`src/rtl/up_csr_regs_if.sv`:
```
// Microprocessor bus between the SPI-to-bus master and the CSR bank.
// Strobes are levels, and each rising edge of a strobe is one access.
// Read data comes back one cycle after the read edge.
interface up_csr_regs_if;
  logic        up_wr;
  logic        up_rd;
  logic [31:0] up_addr;
  logic [31:0] up_data_wr;
  logic [31:0] up_data_rd;

  modport master (
    output up_wr,
    output up_rd,
    output up_addr,
    output up_data_wr,
    input  up_data_rd
  );

  modport slave (
    input  up_wr,
    input  up_rd,
    input  up_addr,
    input  up_data_wr,
    output up_data_rd
  );
endinterface

```
`src/rtl/up_csr_regs.sv`:
```
// Tester configuration and status register bank on the up_clk bus.
// Holds the enables, frame length, IFG, frame count and start pulse.
// Exposes sticky W1C event status and the live statistics counters.
// A 64-bit counter is read coherently: reading its LO word snapshots the HI
// word into a shadow, and the following HI read returns that shadow.
module up_csr_regs #(
  parameter logic [31:0] BASE_ADDR   = 32'h0000_0000,
  parameter logic [31:0] ID_VALUE    = 32'h5453_4554,
  parameter logic [15:0] PKT_LEN_RST = 16'd64,
  parameter logic [7:0]  IFG_RST     = 8'd12
) (
  input  logic          up_clk,
  input  logic          up_rst,
  up_csr_regs_if.slave  up_bus,
  output logic          tx_en,
  output logic          rx_en,
  output logic          tx_start,
  output logic [15:0]   tx_pkt_len,
  output logic [7:0]    tx_ifg,
  output logic [31:0]   tx_pkt_num,
  input  logic [7:0]    stat_evt,
  input  logic [63:0]   tx_pkt_cnt,
  input  logic [63:0]   rx_pkt_cnt,
  input  logic [31:0]   rx_err_cnt
);

  // Word offsets within the 64-byte window
  localparam logic [3:0] OFF_ID        = 4'h0;
  localparam logic [3:0] OFF_SCRATCH   = 4'h1;
  localparam logic [3:0] OFF_CTRL      = 4'h2;
  localparam logic [3:0] OFF_PKT_CFG   = 4'h3;
  localparam logic [3:0] OFF_PKT_NUM   = 4'h4;
  localparam logic [3:0] OFF_STATUS    = 4'h5;
  localparam logic [3:0] OFF_TX_CNT_LO = 4'h6;
  localparam logic [3:0] OFF_TX_CNT_HI = 4'h7;
  localparam logic [3:0] OFF_RX_CNT_LO = 4'h8;
  localparam logic [3:0] OFF_RX_CNT_HI = 4'h9;
  localparam logic [3:0] OFF_RX_ERR    = 4'hA;

  logic        up_wr_d;
  logic        up_rd_d;
  logic        wr_acc;
  logic        rd_acc;
  logic        addr_hit;
  logic [3:0]  offset;
  logic        wr_hit;
  logic        rd_hit;
  logic [31:0] rd_mux;
  logic [31:0] rd_data_q;
  logic [31:0] scratch_q;
  logic [7:0]  status_q;
  logic [7:0]  status_clr;
  logic [31:0] tx_hi_q;
  logic [31:0] rx_hi_q;

  assign up_bus.up_data_rd = rd_data_q;

  // Strobe history; reset to 1 so a strobe held through reset is not an edge
  always_ff @(posedge up_clk) begin
    if (up_rst) begin
      up_wr_d <= 1'b1;
      up_rd_d <= 1'b1;
    end else begin
      up_wr_d <= up_bus.up_wr;
      up_rd_d <= up_bus.up_rd;
    end
  end

  // Rising-edge access detection and window/alignment decode
  always_comb begin
    wr_acc   = up_bus.up_wr & ~up_wr_d;
    rd_acc   = up_bus.up_rd & ~up_rd_d;
    addr_hit = (up_bus.up_addr[31:6] == BASE_ADDR[31:6]) &&
               (up_bus.up_addr[1:0] == 2'b00);
    offset   = up_bus.up_addr[5:2];
    wr_hit   = wr_acc & addr_hit;
    rd_hit   = rd_acc & addr_hit;
  end

  // Read mux over current register values, so a concurrent write is not seen
  always_comb begin
    rd_mux = 32'h0;
    if (addr_hit) begin
      case (offset)
        OFF_ID:        rd_mux = ID_VALUE;
        OFF_SCRATCH:   rd_mux = scratch_q;
        OFF_CTRL:      rd_mux = {30'h0, rx_en, tx_en};
        OFF_PKT_CFG:   rd_mux = {8'h0, tx_ifg, tx_pkt_len};
        OFF_PKT_NUM:   rd_mux = tx_pkt_num;
        OFF_STATUS:    rd_mux = {24'h0, status_q};
        OFF_TX_CNT_LO: rd_mux = tx_pkt_cnt[31:0];
        OFF_TX_CNT_HI: rd_mux = tx_hi_q;
        OFF_RX_CNT_LO: rd_mux = rx_pkt_cnt[31:0];
        OFF_RX_CNT_HI: rd_mux = rx_hi_q;
        OFF_RX_ERR:    rd_mux = rx_err_cnt;
        default:       rd_mux = 32'h0;
      endcase
    end
  end

  // Registered read data, held until the next accepted read
  always_ff @(posedge up_clk) begin
    if (up_rst) begin
      rd_data_q <= 32'h0;
    end else if (rd_acc) begin
      rd_data_q <= rd_mux;
    end
  end

  // HI-word shadows captured when the matching LO word is read
  always_ff @(posedge up_clk) begin
    if (up_rst) begin
      tx_hi_q <= 32'h0;
      rx_hi_q <= 32'h0;
    end else if (rd_hit) begin
      if (offset == OFF_TX_CNT_LO) tx_hi_q <= tx_pkt_cnt[63:32];
      if (offset == OFF_RX_CNT_LO) rx_hi_q <= rx_pkt_cnt[63:32];
    end
  end

  // Read/write configuration registers
  always_ff @(posedge up_clk) begin
    if (up_rst) begin
      scratch_q  <= 32'h0;
      tx_en      <= 1'b0;
      rx_en      <= 1'b0;
      tx_pkt_len <= PKT_LEN_RST;
      tx_ifg     <= IFG_RST;
      tx_pkt_num <= 32'h0;
    end else if (wr_hit) begin
      case (offset)
        OFF_SCRATCH: scratch_q <= up_bus.up_data_wr;
        OFF_CTRL: begin
          tx_en <= up_bus.up_data_wr[0];
          rx_en <= up_bus.up_data_wr[1];
        end
        OFF_PKT_CFG: begin
          tx_pkt_len <= up_bus.up_data_wr[15:0];
          tx_ifg     <= up_bus.up_data_wr[23:16];
        end
        OFF_PKT_NUM: tx_pkt_num <= up_bus.up_data_wr;
        default: ;
      endcase
    end
  end

  // One-cycle start pulse from a CTRL write with bit 31 set
  always_ff @(posedge up_clk) begin
    if (up_rst) begin
      tx_start <= 1'b0;
    end else begin
      tx_start <= wr_hit && (offset == OFF_CTRL) && up_bus.up_data_wr[31];
    end
  end

  // W1C clear mask for STATUS; zero unless STATUS is being written
  always_comb begin
    status_clr = 8'h0;
    if (wr_hit && (offset == OFF_STATUS)) begin
      status_clr = up_bus.up_data_wr[7:0];
    end
  end

  // Sticky event status; a new event beats a simultaneous clear
  always_ff @(posedge up_clk) begin
    if (up_rst) begin
      status_q <= 8'h0;
    end else begin
      status_q <= (status_q & ~status_clr) | stat_evt;
    end
  end

endmodule

```
`src/flat_wrapper.sv`:
```
// flat-port wrapper written by rule: the top's interface ports become plain ports
module up_csr_regs_flat 
#(
  parameter logic [31:0] BASE_ADDR   = 32'h0000_0000,
  parameter logic [31:0] ID_VALUE    = 32'h5453_4554,
  parameter logic [15:0] PKT_LEN_RST = 16'd64,
  parameter logic [7:0]  IFG_RST     = 8'd12
)
  (up_clk, up_rst, tx_en, rx_en, tx_start, tx_pkt_len, tx_ifg, tx_pkt_num, stat_evt, tx_pkt_cnt, rx_pkt_cnt, rx_err_cnt, up_bus_up_wr, up_bus_up_rd, up_bus_up_addr, up_bus_up_data_wr, up_bus_up_data_rd);
  up_csr_regs_if up_bus_i ();
  input  logic up_clk;
  input  logic up_rst;
  output logic tx_en;
  output logic rx_en;
  output logic tx_start;
  output logic [15:0] tx_pkt_len;
  output logic [7:0] tx_ifg;
  output logic [31:0] tx_pkt_num;
  input  logic [7:0] stat_evt;
  input  logic [63:0] tx_pkt_cnt;
  input  logic [63:0] rx_pkt_cnt;
  input  logic [31:0] rx_err_cnt;
  input wire logic [$bits(up_bus_i.up_wr)-1:0] up_bus_up_wr;
  input wire logic [$bits(up_bus_i.up_rd)-1:0] up_bus_up_rd;
  input wire logic [$bits(up_bus_i.up_addr)-1:0] up_bus_up_addr;
  input wire logic [$bits(up_bus_i.up_data_wr)-1:0] up_bus_up_data_wr;
  output wire logic [$bits(up_bus_i.up_data_rd)-1:0] up_bus_up_data_rd;
  assign up_bus_i.up_wr = up_bus_up_wr;
  assign up_bus_i.up_rd = up_bus_up_rd;
  assign up_bus_i.up_addr = up_bus_up_addr;
  assign up_bus_i.up_data_wr = up_bus_up_data_wr;
  assign up_bus_up_data_rd = up_bus_i.up_data_rd;
  up_csr_regs #(.BASE_ADDR(BASE_ADDR), .ID_VALUE(ID_VALUE), .PKT_LEN_RST(PKT_LEN_RST), .IFG_RST(IFG_RST)) u_core (.up_clk(up_clk), .up_rst(up_rst), .up_bus(up_bus_i), .tx_en(tx_en), .rx_en(rx_en), .tx_start(tx_start), .tx_pkt_len(tx_pkt_len), .tx_ifg(tx_ifg), .tx_pkt_num(tx_pkt_num), .stat_evt(stat_evt), .tx_pkt_cnt(tx_pkt_cnt), .rx_pkt_cnt(rx_pkt_cnt), .rx_err_cnt(rx_err_cnt));
endmodule
```
`config.mk`:
```
export PLATFORM = asap7
export DESIGN_NAME = up_csr_regs_flat
export DESIGN_NICKNAME = d
export VERILOG_FILES = /design/src/rtl/up_csr_regs_if.sv /design/src/rtl/up_csr_regs.sv /design/src/flat_wrapper.sv
export SDC_FILE = /design/constraint.sdc
export NUM_CORES = 1
export LEC_CHECK = 0
export BUFFER_PORTS_ARGS = -buffer_cell BUFx2_ASAP7_75t_R
export CAP_MARGIN = 30
export CORE_MARGIN = 1
export CORE_UTILIZATION = 30
export CORNER = TC
export DETAILED_ROUTE_END_ITERATION = 8
export GPL_ROUTABILITY_DRIVEN = 1
export PLACE_DENSITY_LB_ADDON = 0.08
export SLEW_MARGIN = 40
export SYNTH_ARGS = -nofsm -noshare
export SYNTH_HDL_FRONTEND = slang
export SYNTH_SLANG_ARGS = --single-unit
```
`constraint.sdc`:
```
# times in ps, capacitances in fF
create_clock -name up_clk -period 790 [get_ports up_clk]
set_input_delay 118.5 -clock up_clk [delete_from_list [all_inputs] [get_ports up_clk]]
set_output_delay 118.5 -clock up_clk [all_outputs]
set_load 5 [all_outputs]
```
== After elaboration in Yosys (flattened, before gate mapping) ==
Index checks and enable logic that the tools add are counted.

* Bits in registers: 197
* Bits of input ports: 236
* Output and inout bits: 91
* Word-level logic and storage cells: 48

* Equality and inequality tests: 10
* Multiplexer cells: 3
* Bitwise gates (word level): 9
* Reduce and logical (&&, ||, !) cells: 13

{| class="wikitable"
|+ Operators by type and width
! cell !! count
|-
| $pmux W32 S11 || 1
|-
| $mux W32 || 1
|-
| $logic_not A26 Y1 || 1
|-
| $eq A4 B3 Y1 const B || 4
|-
| $eq A4 B4 Y1 const B || 3
|-
| $reduce_and A2 Y1 || 6
|-
| $and A8 B8 Y8 || 1
|-
| $eq A4 B2 Y1 const B || 2
|-
| $mux W8 || 1
|-
| $not A8 Y8 || 1
|-
| $or A8 B8 Y8 || 1
|-
| $and A1 B1 Y1 || 4
|-
| $eq A4 B1 Y1 const B || 1
|-
| $logic_and A1 B1 Y1 || 4
|-
| $logic_not A4 Y1 || 1
|-
| $logic_not A2 Y1 || 1
|-
| $not A1 Y1 || 2
|}

== Longest topological paths before layout ==
Gate-level depths: netlist of the first run.

* Depth after elaboration: 8
* Depth in mapped cells: 10
* Depth with buffers taken out: 6

== Worst setup path after synthesis of the first run ==
No wires, ideal clock.

* Path type: input -> register
* Start point: input up_bus_up_addr[9]
* End point: register u_core.tx_pkt_len[8]
* Setup time: 20.1 ps
* Arrival: 390.8 ps
* Data required time: 769.9 ps
* Slack: 379.1 ps
* Stages: 9
* Buffers on the path: 3
* Cells stage by stage: OR4x1 -> OR5x1 -> OR5x1 -> BUFx6f -> OR2x2 -> BUFx12f -> BUFx12f -> NAND2x1 -> OA211x2

* Word-level cells in the longest chain between the ends: 4

{| class="wikitable"
|+ Ends and longest elaborated chain
! what !! line !! RTL
|-
| start: declaration || flat_wrapper.sv:25 || <nowiki>input wire logic [$bits(up_bus_i.up_addr)-1:0] up_bus_up_addr;</nowiki>
|-
| $logic_not A26 Y1 || up_csr_regs.sv:73 || <nowiki>addr_hit = (up_bus.up_addr[31:6] == BASE_ADDR[31:6]) &&</nowiki>
|-
| $logic_and A1 B1 Y1 || up_csr_regs.sv:73 ||
|-
| $and A1 B1 Y1 || up_csr_regs.sv:76 || <nowiki>wr_hit = wr_acc & addr_hit;</nowiki>
|-
| $reduce_and A2 Y1 (no line) || -- ||
|-
| end signal: assignment || up_csr_regs.sv:138 || <nowiki>tx_pkt_len <= up_bus.up_data_wr[15:0];</nowiki>
|-
| end: declaration || up_csr_regs.sv:18 || <nowiki>output logic [15:0] tx_pkt_len,</nowiki>
|}

Every way passes these cells.
A chain may end at the register's enable or synchronous reset.

== Worst setup path after layout of the first run ==
* Start point: input up_bus_up_addr[2]
* End point: register u_core.scratch_q[12]

* Word-level cells in the longest chain between the ends: 2

{| class="wikitable"
|+ Ends and longest elaborated chain
! what !! line !! RTL
|-
| $eq A4 B1 Y1 || up_csr_regs.sv:131 || <nowiki>case (offset)</nowiki>
|-
| $reduce_and A2 Y1 (no line) || -- ||
|-
| end signal: assignment || up_csr_regs.sv:132 || <nowiki>OFF_SCRATCH: scratch_q <= up_bus.up_data_wr;</nowiki>
|-
| end: declaration || up_csr_regs.sv:50 || <nowiki>logic [31:0] scratch_q;</nowiki>
|}

Every way passes these cells.

==> flow_summary_export.csv, run 1 <==
group,metric,value,unit
global_route,grt-ovfl-total,0,
yosys,postSynthAreaPerCell,0.1301,µm²
sta,grt_setup_unrepaired,"no",
drt,routed_via_density,8.005,
drt,drt_iter0_markers,314,
clock_network,holdBufCountCts,0,
global_route,grt_start_max_net_pins,108,
drt,ant_nets,0,
clock_network,cts.repair.resized,0,
power,p_leak,181.0,nW
yosys,synth-seq-area-share,0.3953,
clock_network,clockBufferDepth,2,
run_status,status,"completed",
setup_path,arrival_time_at_the_worst_endpoint,558,ps
floorplan,floorplan.die.width,24.01,µm
setup_path,worstPathRequired,853,ps
hold_path,min-delay-path-class,"in -> reg",
final_layout,finalNetCount,1632,
hold_path,hold_path_depth,3,
flow_run,max_cap_viol_count,0,
sta,final_min_period_over_clock_period,0.6269,
sta,timing.final.max_slew_violations,0,
clock_network,htree_levels,4,
clock_network,clock-sinks,197,
floorplan,dieHeight,24.01,µm
placement,place_hpwl,4295,µm
global_route,groute.usage.overall,0.1165,
final_layout,synth_to_layout_area_growth,22.86,%
sta,final-setup-viol-count,0,
global_route,vias_in_the_first_global_route,11170,
setup_path,endpoint_kind,"flip-flop",
yosys,async_flop_share,0,
sta,min_period,495.2,ps
floorplan,fp.dieArea,576.5,µm²
sta,summed_negative_setup_slack_over_all_endpoints,0,ps
sta,finalHoldViolations,0,
drt,avgRoutedWirePerCell,3.614,µm
placement,routabilityCongestion,0.5716,
placement,place.port_buffers,326,
clock_network,latest_clock_arrival_within_the_worst_skew_pair,93,ps
global_route,busiest_layer,"M2",
drt,first_pass_iters,4,
clock_network,post-cts-setup-buffer-count,0,
sta,tightestPinTransition,183.8,ps
sta,skew,17.91,ps
setup_path,criticalPathCategory,"in -> reg",
final_layout,antenna_cells,0,
yosys,count_of_state_elements_after_synthesis,197,
drt,drt_drc_violations_left,0,
sta,max_freq,2019,MHz
clock_network,numCtsBuffers,17,
power,p_per_area,3832,nW/µm²
yosys,post_synth_instance_area,145.3,µm²
power,fin_total_pwr,0.6842,mW
drt,totalWireLength,5674,µm
final_layout,finish.utilization,0.3715,
floorplan,placement_rows,81,
final_layout,final.fill_count,2455,
floorplan,start_util,0.3024,
power,max-vdd-ir-drop,2.852,mV
yosys,yosys_warnings,1,
clock_network,cts_tree,"done",
final_layout,final_layout_size_suffix_gt1_frac,0.4595,
sta,max_slew_margin,0.4258,
setup_path,timing.reg2reg.worst_path_depth,8,
global_route,grt.m3_usage,0.2094,
yosys,post_synth_num_cell_types,32,
global_route,use_m2,0.2766,
floorplan,floorplan.io_pins,327,
yosys,synth_ff_type,"DFFHQNx1_ASAP7_75t_R",
final_layout,layout.area.seq,57.45,µm²
clock_network,cts-root-buf,"BUFx8_ASAP7_75t_R",
yosys,number_of_cells_produced_by_synthesis,1117,
floorplan,coreArea,480.7,µm²
clock_network,clock_input_transition_at_the_sequential_cells_of_the_worst_setup_and_hold_paths,15,ps
setup_path,setup.worst_path.start_class,"primary input",
setup_path,worstPathMaxFanout,25,
yosys,postSynthNetCount,1353,
final_layout,multiInputGateArea,72.86,µm²
global_route,wire_length_of_the_first_global_routing_pass,7772,µm
global_route,m4_grt_util,0.04369,
drt,number_of_vias_after_detailed_routing,12570,
-- routing by layer --
| layer | share of wire | up-vias | wire length [µm] |
|---|---|---|---|
| M5 | 0.054 | 0 | 306 |
| M1 | - | 4507 | - |
| M3 | 0.43 | 833 | 2462 |
| M6 | 0 | 0 | 0 |
| M7 | 0 | - | 0 |
| M4 | 0.086 | 251 | 486 |
| M2 | 0.43 | 6977 | 2418 |
-- state kept, by name (all words and copies together) (netlist names) --
name                      count
u_core.up_rd_d                1
u_core.rx_hi_q               32
u_core.status_q               8
u_core.rx_en                  1
u_core.scratch_q             32
u_core.tx_hi_q               32
u_core.tx_pkt_num            32
u_core.up_wr_d                1
u_core.tx_en                  1
u_core.tx_start               1
u_core.tx_pkt_len            16
u_core.up_bus.up_data_rd     32
u_core.tx_ifg                 8
-- path summary, 6_finish.rpt --
path | from | endpoint | slack (ps)
min | stat_evt[4] | u_core.status_q[4] | 55
max reg2reg | u_core.up_rd_d | u_core.rx_hi_q[5] | 351
min reg2reg | u_core.up_bus.up_data_rd[1] | u_core.up_bus.up_data_rd[1] | 65
max | up_bus_up_addr[2] | u_core.scratch_q[12] | 295
-- through the flow --
step	hold slack, ps	worst slack, ps	cells	cell area, µm²
final	54.58	294.8	1570	178.6
after global routing	47.13	289.6	1570	178.6
after CTS	48.75	295.7	1562	176.6
after detailed placement	63.40	206.2	1531	168.9
after global placement	62.99	211.8	1515	165.8
after floorplan	61.35	379.1	1117	145.3
-- power breakdown --
part | total [mW] | leakage [nW] | switching (mW) | internal [mW]
Combinational | 0.0612 | 126 | 0.0331 | 0.0279
Sequential | 0.298 | 43.1 | 0.000960 | 0.297
Clock | 0.325 | 11.9 | 0.129 | 0.196
Total | 0.684 | 181 | 0.163 | 0.521
-- Yosys cell counts, types with 2 or more instances --
library cell          count  area, µm²
NAND2x1_ASAP7_75t_R     175      15.31
BUFx6f_ASAP7_75t_R        4     0.5832
OA211x2_ASAP7_75t_R     167      19.48
OR3x1_ASAP7_75t_R        30      2.624
OR5x1_ASAP7_75t_R         5     0.5832
AOI21x1_ASAP7_75t_R      22      2.566
AOI221x1_ASAP7_75t_R      8      1.633
OR2x2_ASAP7_75t_R        19      1.662
AND2x2_ASAP7_75t_R       28      2.449
BUFx3_ASAP7_75t_R        12      1.050
OA222x2_ASAP7_75t_R       5     0.8748
AO21x1_ASAP7_75t_R       48      4.199
DFFHQNx1_ASAP7_75t_R    197      57.45
OA22x2_ASAP7_75t_R       20      2.916
AO222x2_ASAP7_75t_R       2     0.3499
BUFx12f_ASAP7_75t_R       6      1.575
OAI22x1_ASAP7_75t_R      23      3.353
OAI21x1_ASAP7_75t_R       9      1.050
NOR2x1_ASAP7_75t_R        9     0.7873
OR4x1_ASAP7_75t_R        18      1.837
AO32x1_ASAP7_75t_R       21      2.449
BUFx4f_ASAP7_75t_R        2     0.2333
BUFx2_ASAP7_75t_R        75      5.468
AND4x1_ASAP7_75t_R       17      1.735
AOI22x1_ASAP7_75t_R      24      3.499
AO221x1_ASAP7_75t_R       8      1.166
INVx1_ASAP7_75t_R       140      6.124
OA21x2_ASAP7_75t_R       10      1.021
AO21x2_ASAP7_75t_R        3     0.3062
AND3x1_ASAP7_75t_R        8     0.6998
-- cells in the final DEF (no fill, tap or decap), drive strengths merged, types with 8 or more instances in the layout --
master | Yosys | final
INV | 140 | 148
DFFHQN | 197 | 197
AOI22 | 24 | 24
NAND2 | 175 | 175
AND4 | 17 | 17
OAI22 | 23 | 23
OR3 | 30 | 30
AND3 | 8 | 8
AOI221 | 8 | 8
NOR2 | 9 | 9
OR4 | 18 | 18
AND2 | 28 | 28
AO221 | 8 | 8
AO21 | 51 | 51
BUF | 99 | 382
AO32 | 21 | 21
OA22 | 20 | 20
OR2 | 19 | 19
OA211 | 167 | 167
AOI21 | 22 | 22
OAI21 | 9 | 9
OA21 | 10 | 10
-- area by class of cell --
| cell class | instances | area share |
|---|---|---|
| Inverter | 140 | 0.03454 |
| Sequential cell | 197 | 0.3217 |
| Clock buffer | 23 | 0.03952 |
| Clock inverter | 8 | 0.003674 |
| Tap cell | 162 | 0.02646 |
| Timing Repair Buffer | 359 | 0.1661 |
| Multi-Input combinational cell | 681 | 0.4080 |
-- critical path: stages --
cell and delay, ps:
BUFx2_ASAP7_75t_R 51, INVx1_ASAP7_75t_R 82, OR4x1_ASAP7_75t_R 76, BUFx6f_ASAP7_75t_R 34
BUFx4f_ASAP7_75t_R 27, OR2x2_ASAP7_75t_R 37, BUFx12_ASAP7_75t_R 36, BUFx12_ASAP7_75t_R 34
NAND2x1_ASAP7_75t_R 14, OA211x2_ASAP7_75t_R 28
-- cells by family after synthesis --
kind of cell	Yosys count	share of synthesized area
buffers and inverters	239	0.1034
DFF	197	0.3953
and+or+nand+nor	310	0.1916
AOI/OAI and AO/OA	371	0.3097
Note: power is estimated with default switching activity, not from simulation.
==> inputs of run 2 (changes only) <==
- clock period: 790 -> 470 ps (I/O delays scaled with it)
==> flow_summary_export.csv, run 2 (same netlist as run 1, synthesis figures left out) <==
group,metric,value,unit
sta,finalHoldViolations,0,
sta,fin_worst_hold_slack,5.479,ps
clock_network,numCtsBuffers,17,
sta,tightestPinTransition,167.5,ps
power,p_leak,175.7,nW
clock_network,post-cts-setup-buffer-count,0,
global_route,grt_start_max_net_pins,65,
setup_path,worstPathCellList,"NAND2x1 -> OR5x1 -> OR3x1 -> BUFx6f -> NAND2x1 -> OA211x2",
clock_network,cts_tree,"done",
power,p_sw,0.2787,mW
final_layout,final_cell_mix,"327 x BUFx2_ASAP7_75t_R, 197 x DFFHQNx1_ASAP7_75t_R, 175 x NAND2x1_ASAP7_75t_R, 167 x OA211x2_ASAP7_75t_R, 139 x INVx1_ASAP7_75t_R",
setup_path,worstPathMaxFanout,64,
clock_network,htree_levels,4,
floorplan,coreArea,480.7,µm²
floorplan,floorplan.io_pins,327,
setup_path,arrival_time_at_the_worst_endpoint,445,ps
drt,avgRoutedWirePerCell,3.615,µm
placement,place_hpwl,4458,µm
run_status,status,"completed",
sta,summed_negative_setup_slack_over_all_endpoints,0,ps
power,clockPowerShare,0.487,
sta,final-setup-viol-count,0,
sta,max_slew_margin,0.4767,
setup_path,setup.worst_path.start_class,"flip-flop",
floorplan,dieHeight,24.01,µm
flow_run,max_cap_viol_count,0,
final_layout,layout_commonest_cell,"BUFx2_ASAP7_75t_R",
final_layout,finalNetCount,1640,
clock_network,clockBufferDepth,2,
sta,min_period,376.4,ps
power,p_per_area,6609,nW/µm²
power,power.share.switching,0.2373,
placement,routabilityCongestion,0.6194,
final_layout,final_layout_size_suffix_gt1_frac,0.4622,
drt,number_of_vias_after_detailed_routing,12700,
power,max-vdd-ir-drop,6.318,mV
sta,grt_setup_unrepaired,"no",
power,power.sequential.fraction,0.427,
drt,routed_via_density,8.046,
clock_network,latest_clock_arrival_within_the_worst_skew_pair,85,ps
floorplan,start_util,0.3024,
final_layout,finish.utilization,0.3697,
final_layout,layout.area.seq,57.45,µm²
sta,max_freq,2656,MHz
sta,final_min_period_over_clock_period,0.8009,
hold_path,min-delay-path-class,"in -> reg",
drt,drt_drc_violations_left,0,
setup_path,cell_type_of_the_slowest_stage_on_the_worst_timing_path,"DFFHQNx1_ASAP7_75t_R",
final_layout,design_area,177.7,µm²
clock_network,clock_input_transition_at_the_sequential_cells_of_the_worst_setup_and_hold_paths,16,ps
clock_network,clock-sinks,197,
global_route,grt-ovfl-total,0,
setup_path,crit_top_cell,"NAND2x1_ASAP7_75t_R",
global_route,wire_length_of_the_first_global_routing_pass,7839,µm
drt,first_pass_iters,4,
setup_path,endpoint_kind,"flip-flop",
setup_path,critical_path.max_stage_delay,95,ps
clock_network,cts.repair.resized,0,
drt,totalWireLength,5708,µm
clock_network,holdBufCountCts,0,
global_route,vias_in_the_first_global_route,11040,
global_route,groute.usage.overall,0.1175,
sta,timing.final.max_slew_violations,0,
final_layout,multiInputGateArea,72.86,µm²
placement,place.port_buffers,326,
clock_network,cts-root-buf,"BUFx8_ASAP7_75t_R",
power,p_int,0.8957,mW
placement,dpl_cell_area,169.1,µm²
final_layout,antenna_cells,0,
setup_path,worstPathRequired,538,ps
floorplan,fp.dieArea,576.5,µm²
drt,drt_iter0_markers,309,
final_layout,final.fill_count,2461,
power,combPwrFrac,0.086,
final_layout,synth_to_layout_area_growth,22.28,%
floorplan,floorplan.die.width,24.01,µm
drt,ant_nets,0,
sta,skew,9.810,ps
floorplan,placement_rows,81,
setup_path,criticalPathCategory,"reg -> reg",
-- run 2: cell count changes in the layout (fill, tap and decap cells not counted), sizes merged --
cell	before	now
BUF	382	391
CKINVDC	0	2
INV	148	146
-- run 2: cell type report --
type	count	share of cell area
flip-flops and latches	197	0.3232
well taps	162	0.02658
inverters	140	0.03462
multi-input cells	681	0.4100
clock buffers	24	0.04192
repair buffers	367	0.1569
clock inverters	8	0.006809
-- run 2: worst paths after layout --
| kind | startpoint | to | slack [ps] | depth (start not counted) |
|---|---|---|---|---|
| setup / recovery | u_core.up_rd_d | u_core.tx_hi_q[4] | 94 | 6 |
| hold / removal | stat_evt[6] | u_core.status_q[6] | 5 | 3 |
| setup reg to reg | u_core.up_rd_d | u_core.tx_hi_q[4] | 94 | 6 |
| hold reg to reg | u_core.up_bus.up_data_rd[1] | u_core.up_bus.up_data_rd[1] | 64 | 2 |
-- run 2: per-layer routing --
layer,track usage,up-vias,wire length [µm]
M7,0.001350,-,8
M4,0.03595,260,416
M6,0,2,0
M1,-,4524,-
M5,0.05148,2,335
M2,0.2852,7058,2501
M3,0.2070,858,2446
-- run 2: metrics by stage --
step	std cells	worst slack, ps	total power [mW]
2_1_floorplan	1117	107.1	0.5657
3_3_place_gp	1547	52.88	0.6183
3_5_place_dp	1547	51.62	0.6180
4_1_cts	1579	107.9	1.182
5_1_grt	1579	91.42	1.201
6_report	1579	93.56	1.175
-- run 2: worst max-delay path: cells and delay by family (launching register included) --
family,cells,cell delay (ps)
AND/OR/NAND/NOR,4,157
flip-flops,1,95
AO/OA/AOI/OAI,1,31
buffers and inverters,1,30
-- run 2: power groups by stage --
stage | clock network [mW] | logic [mW] | registers (mW)
after floorplan | 0 | 0.0496 | 0.516
after global placement | 0 | 0.102 | 0.517
after detailed placement | 0 | 0.101 | 0.517
after CTS | 0.579 | 0.102 | 0.502
after global routing | 0.595 | 0.106 | 0.500
final | 0.572 | 0.101 | 0.501
==> inputs of run 3 (changes only) <==
- clock period: 470 -> 325 ps (I/O delays scaled with it)
==> flow_summary_export.csv, run 3 (same netlist as run 1, synthesis figures left out) <==
group,metric,value,unit
setup_path,setup.worst_path.start_class,"primary input",
sta,max_slew_margin,0.5146,
sta,timing.final.max_slew_violations,0,
floorplan,dieHeight,24.01,µm
sta,skew,6.733,ps
final_layout,final.fill_count,2485,
final_layout,multiInputGateArea,72.86,µm²
final_layout,finalNetCount,1807,
final_layout,synth_to_layout_area_growth,32.40,%
power,p_leak,198.1,nW
drt,ant_nets,0,
final_layout,antenna_cells,0,
setup_path,criticalPathCategory,"in -> reg",
setup_path,r2r_start,"u_core.up_rd_d",
clock_network,clockBufferDepth,2,
drt,drt_drc_violations_left,0,
sta,final-setup-viol-count,0,
power,max-vdd-ir-drop,6.077,mV
setup_path,critical-path-top-delay-family,"simple AND/OR/NAND/NOR gates",
setup_path,timing.critical_path.from,"up_bus_up_addr[29]",
drt,totalWireLength,5682,µm
clock_network,cts_tree,"done",
final_layout,finish.utilization,0.4003,
drt,number_of_vias_after_detailed_routing,13140,
sta,tightestPinTransition,155.3,ps
setup_path,worstPathCellList,"BUFx2 -> OR4x1 -> OR5x1 -> OR5x1 -> BUFx3 -> BUFx3 -> NOR2x1 -> BUFx6f -> AO21x1 -> AOI21x1 -> BUFx2",
final_layout,final_cell_mix,"444 x BUFx2_ASAP7_75t_R, 197 x DFFHQNx1_ASAP7_75t_R, 175 x NAND2x1_ASAP7_75t_R, 167 x OA211x2_ASAP7_75t_R, 139 x INVx1_ASAP7_75t_R",
drt,avgRoutedWirePerCell,3.254,µm
setup_path,endpoint_kind,"flip-flop",
clock_network,numCtsBuffers,17,
final_layout,layout_commonest_cell,"BUFx2_ASAP7_75t_R",
floorplan,placement_rows,81,
clock_network,cts-root-buf,"BUFx8_ASAP7_75t_R",
floorplan,fp.dieArea,576.5,µm²
sta,min_period,307.7,ps
placement,place_hpwl,4443,µm
final_layout,final_layout_size_suffix_gt1_frac,0.5189,
setup_path,critical_path.max_stage_delay,66,ps
drt,drt_iter0_markers,366,
setup_path,worst-r2r-setup-slack,19,ps
floorplan,floorplan.die.width,24.01,µm
placement,place.port_buffers,326,
sta,grt_setup_unrepaired,"no",
hold_path,min-delay-path-class,"in -> reg",
floorplan,floorplan.io_pins,327,
setup_path,cell_type_of_the_slowest_stage_on_the_worst_timing_path,"OR5x1_ASAP7_75t_R",
global_route,grt-ovfl-total,0,
sta,finalHoldViolations,0,
floorplan,coreArea,480.7,µm²
flow_run,max_cap_viol_count,0,
final_layout,layout.area.seq,57.45,µm²
run_status,status,"completed",
sta,max_freq,3250,MHz
clock_network,clock-sinks,197,
hold_path,hp_start,"up_bus_up_data_wr[3]",
clock_network,clock_input_transition_at_the_sequential_cells_of_the_worst_setup_and_hold_paths,15,ps
sta,final_min_period_over_clock_period,0.9468,
clock_network,latest_clock_arrival_within_the_worst_skew_pair,83,ps
drt,first_pass_iters,4,
global_route,groute.usage.overall,0.1175,
global_route,vias_in_the_first_global_route,11870,
global_route,wire_length_of_the_first_global_routing_pass,7941,µm
power,p_per_area,9086,nW/µm²
floorplan,start_util,0.3024,
setup_path,crit_buf_inv,5,
placement,routabilityCongestion,0.5795,
drt,routed_via_density,7.525,
sta,summed_negative_setup_slack_over_all_endpoints,0,ps
clock_network,htree_levels,4,
setup_path,worstPathRequired,395,ps
setup_path,worstPathMaxFanout,8,
setup_path,arrival_time_at_the_worst_endpoint,378,ps
power,fin_total_pwr,1.748,mW
global_route,grt_start_max_net_pins,97,
-- run 3: changes by cell type in the layout (fill, tap and decap cells not counted) --
cell and delta:
BUFx10_ASAP7_75t_R +5, BUFx2_ASAP7_75t_R +117, BUFx3_ASAP7_75t_R +22, BUFx6f_ASAP7_75t_R +30, CKINVDCx5p33_ASAP7_75t_R -2, INVx3_ASAP7_75t_R -1
INVx5_ASAP7_75t_R -3, INVx6_ASAP7_75t_R -1
-- run 3: repair_timing --
action                                  CTS  global route
endpoints found under the setup margin    0             0
setup buffers                             0             0
hold buffers                            109             4
resized for setup                         0             0
hold endpoints to repair                127             5
-- run 3: final timing paths --
path                            endpoint  cells after the start
min                 u_core.tx_pkt_num[3]                      2
min reg2reg  u_core.up_bus.up_data_rd[1]                      2
max                   u_core.status_q[2]                     11
max reg2reg           u_core.rx_hi_q[20]                      6
-- run 3: area by class of cell --
cell class,count,area share
Multi-Input combinational cell,681,0.3786
Tap cell,162,0.02455
Sequential cell,197,0.2985
Clock inverter,1,0.0003788
Timing Repair Buffer,534,0.2225
Clock buffer,31,0.04342
Inverter,140,0.03197
-- run 3: metal layers --
metal / vias up / wire length, µm / track usage / part of all wire
M7: - / 0 / 0 / 0
M6: 0 / 0 / 0 / 0
M5: 0 / 295 / 0.04474 / 0.052
M4: 247 / 424 / 0.03722 / 0.075
M3: 835 / 2517 / 0.2149 / 0.44
M2: 7199 / 2444 / 0.2814 / 0.43
M1: 4858 / - / - / -
-- run 3: power by group --
part	switching [mW]	leakage [nW]	internal [mW]	total [mW]
logic	0.0887	142	0.0936	0.182
clock network	0.297	13.1	0.543	0.840
registers	0.00161	43.1	0.724	0.725
-- run 3: metrics by stage --
stage | cell area [µm²] | std cells | hold slack (ps) | setup slack, ps
final | 192.4 | 1746 | 6.106 | 17.28
after global placement | 175.8 | 1601 | 63.59 | -54.45
after floorplan | 145.5 | 1117 | 50.60 | -5.345
after detailed placement | 175.8 | 1601 | 63.66 | -56.65
after global routing | 192.4 | 1746 | 0.02210 | 12.77
after CTS | 192.1 | 1742 | 0.3241 | 22.98
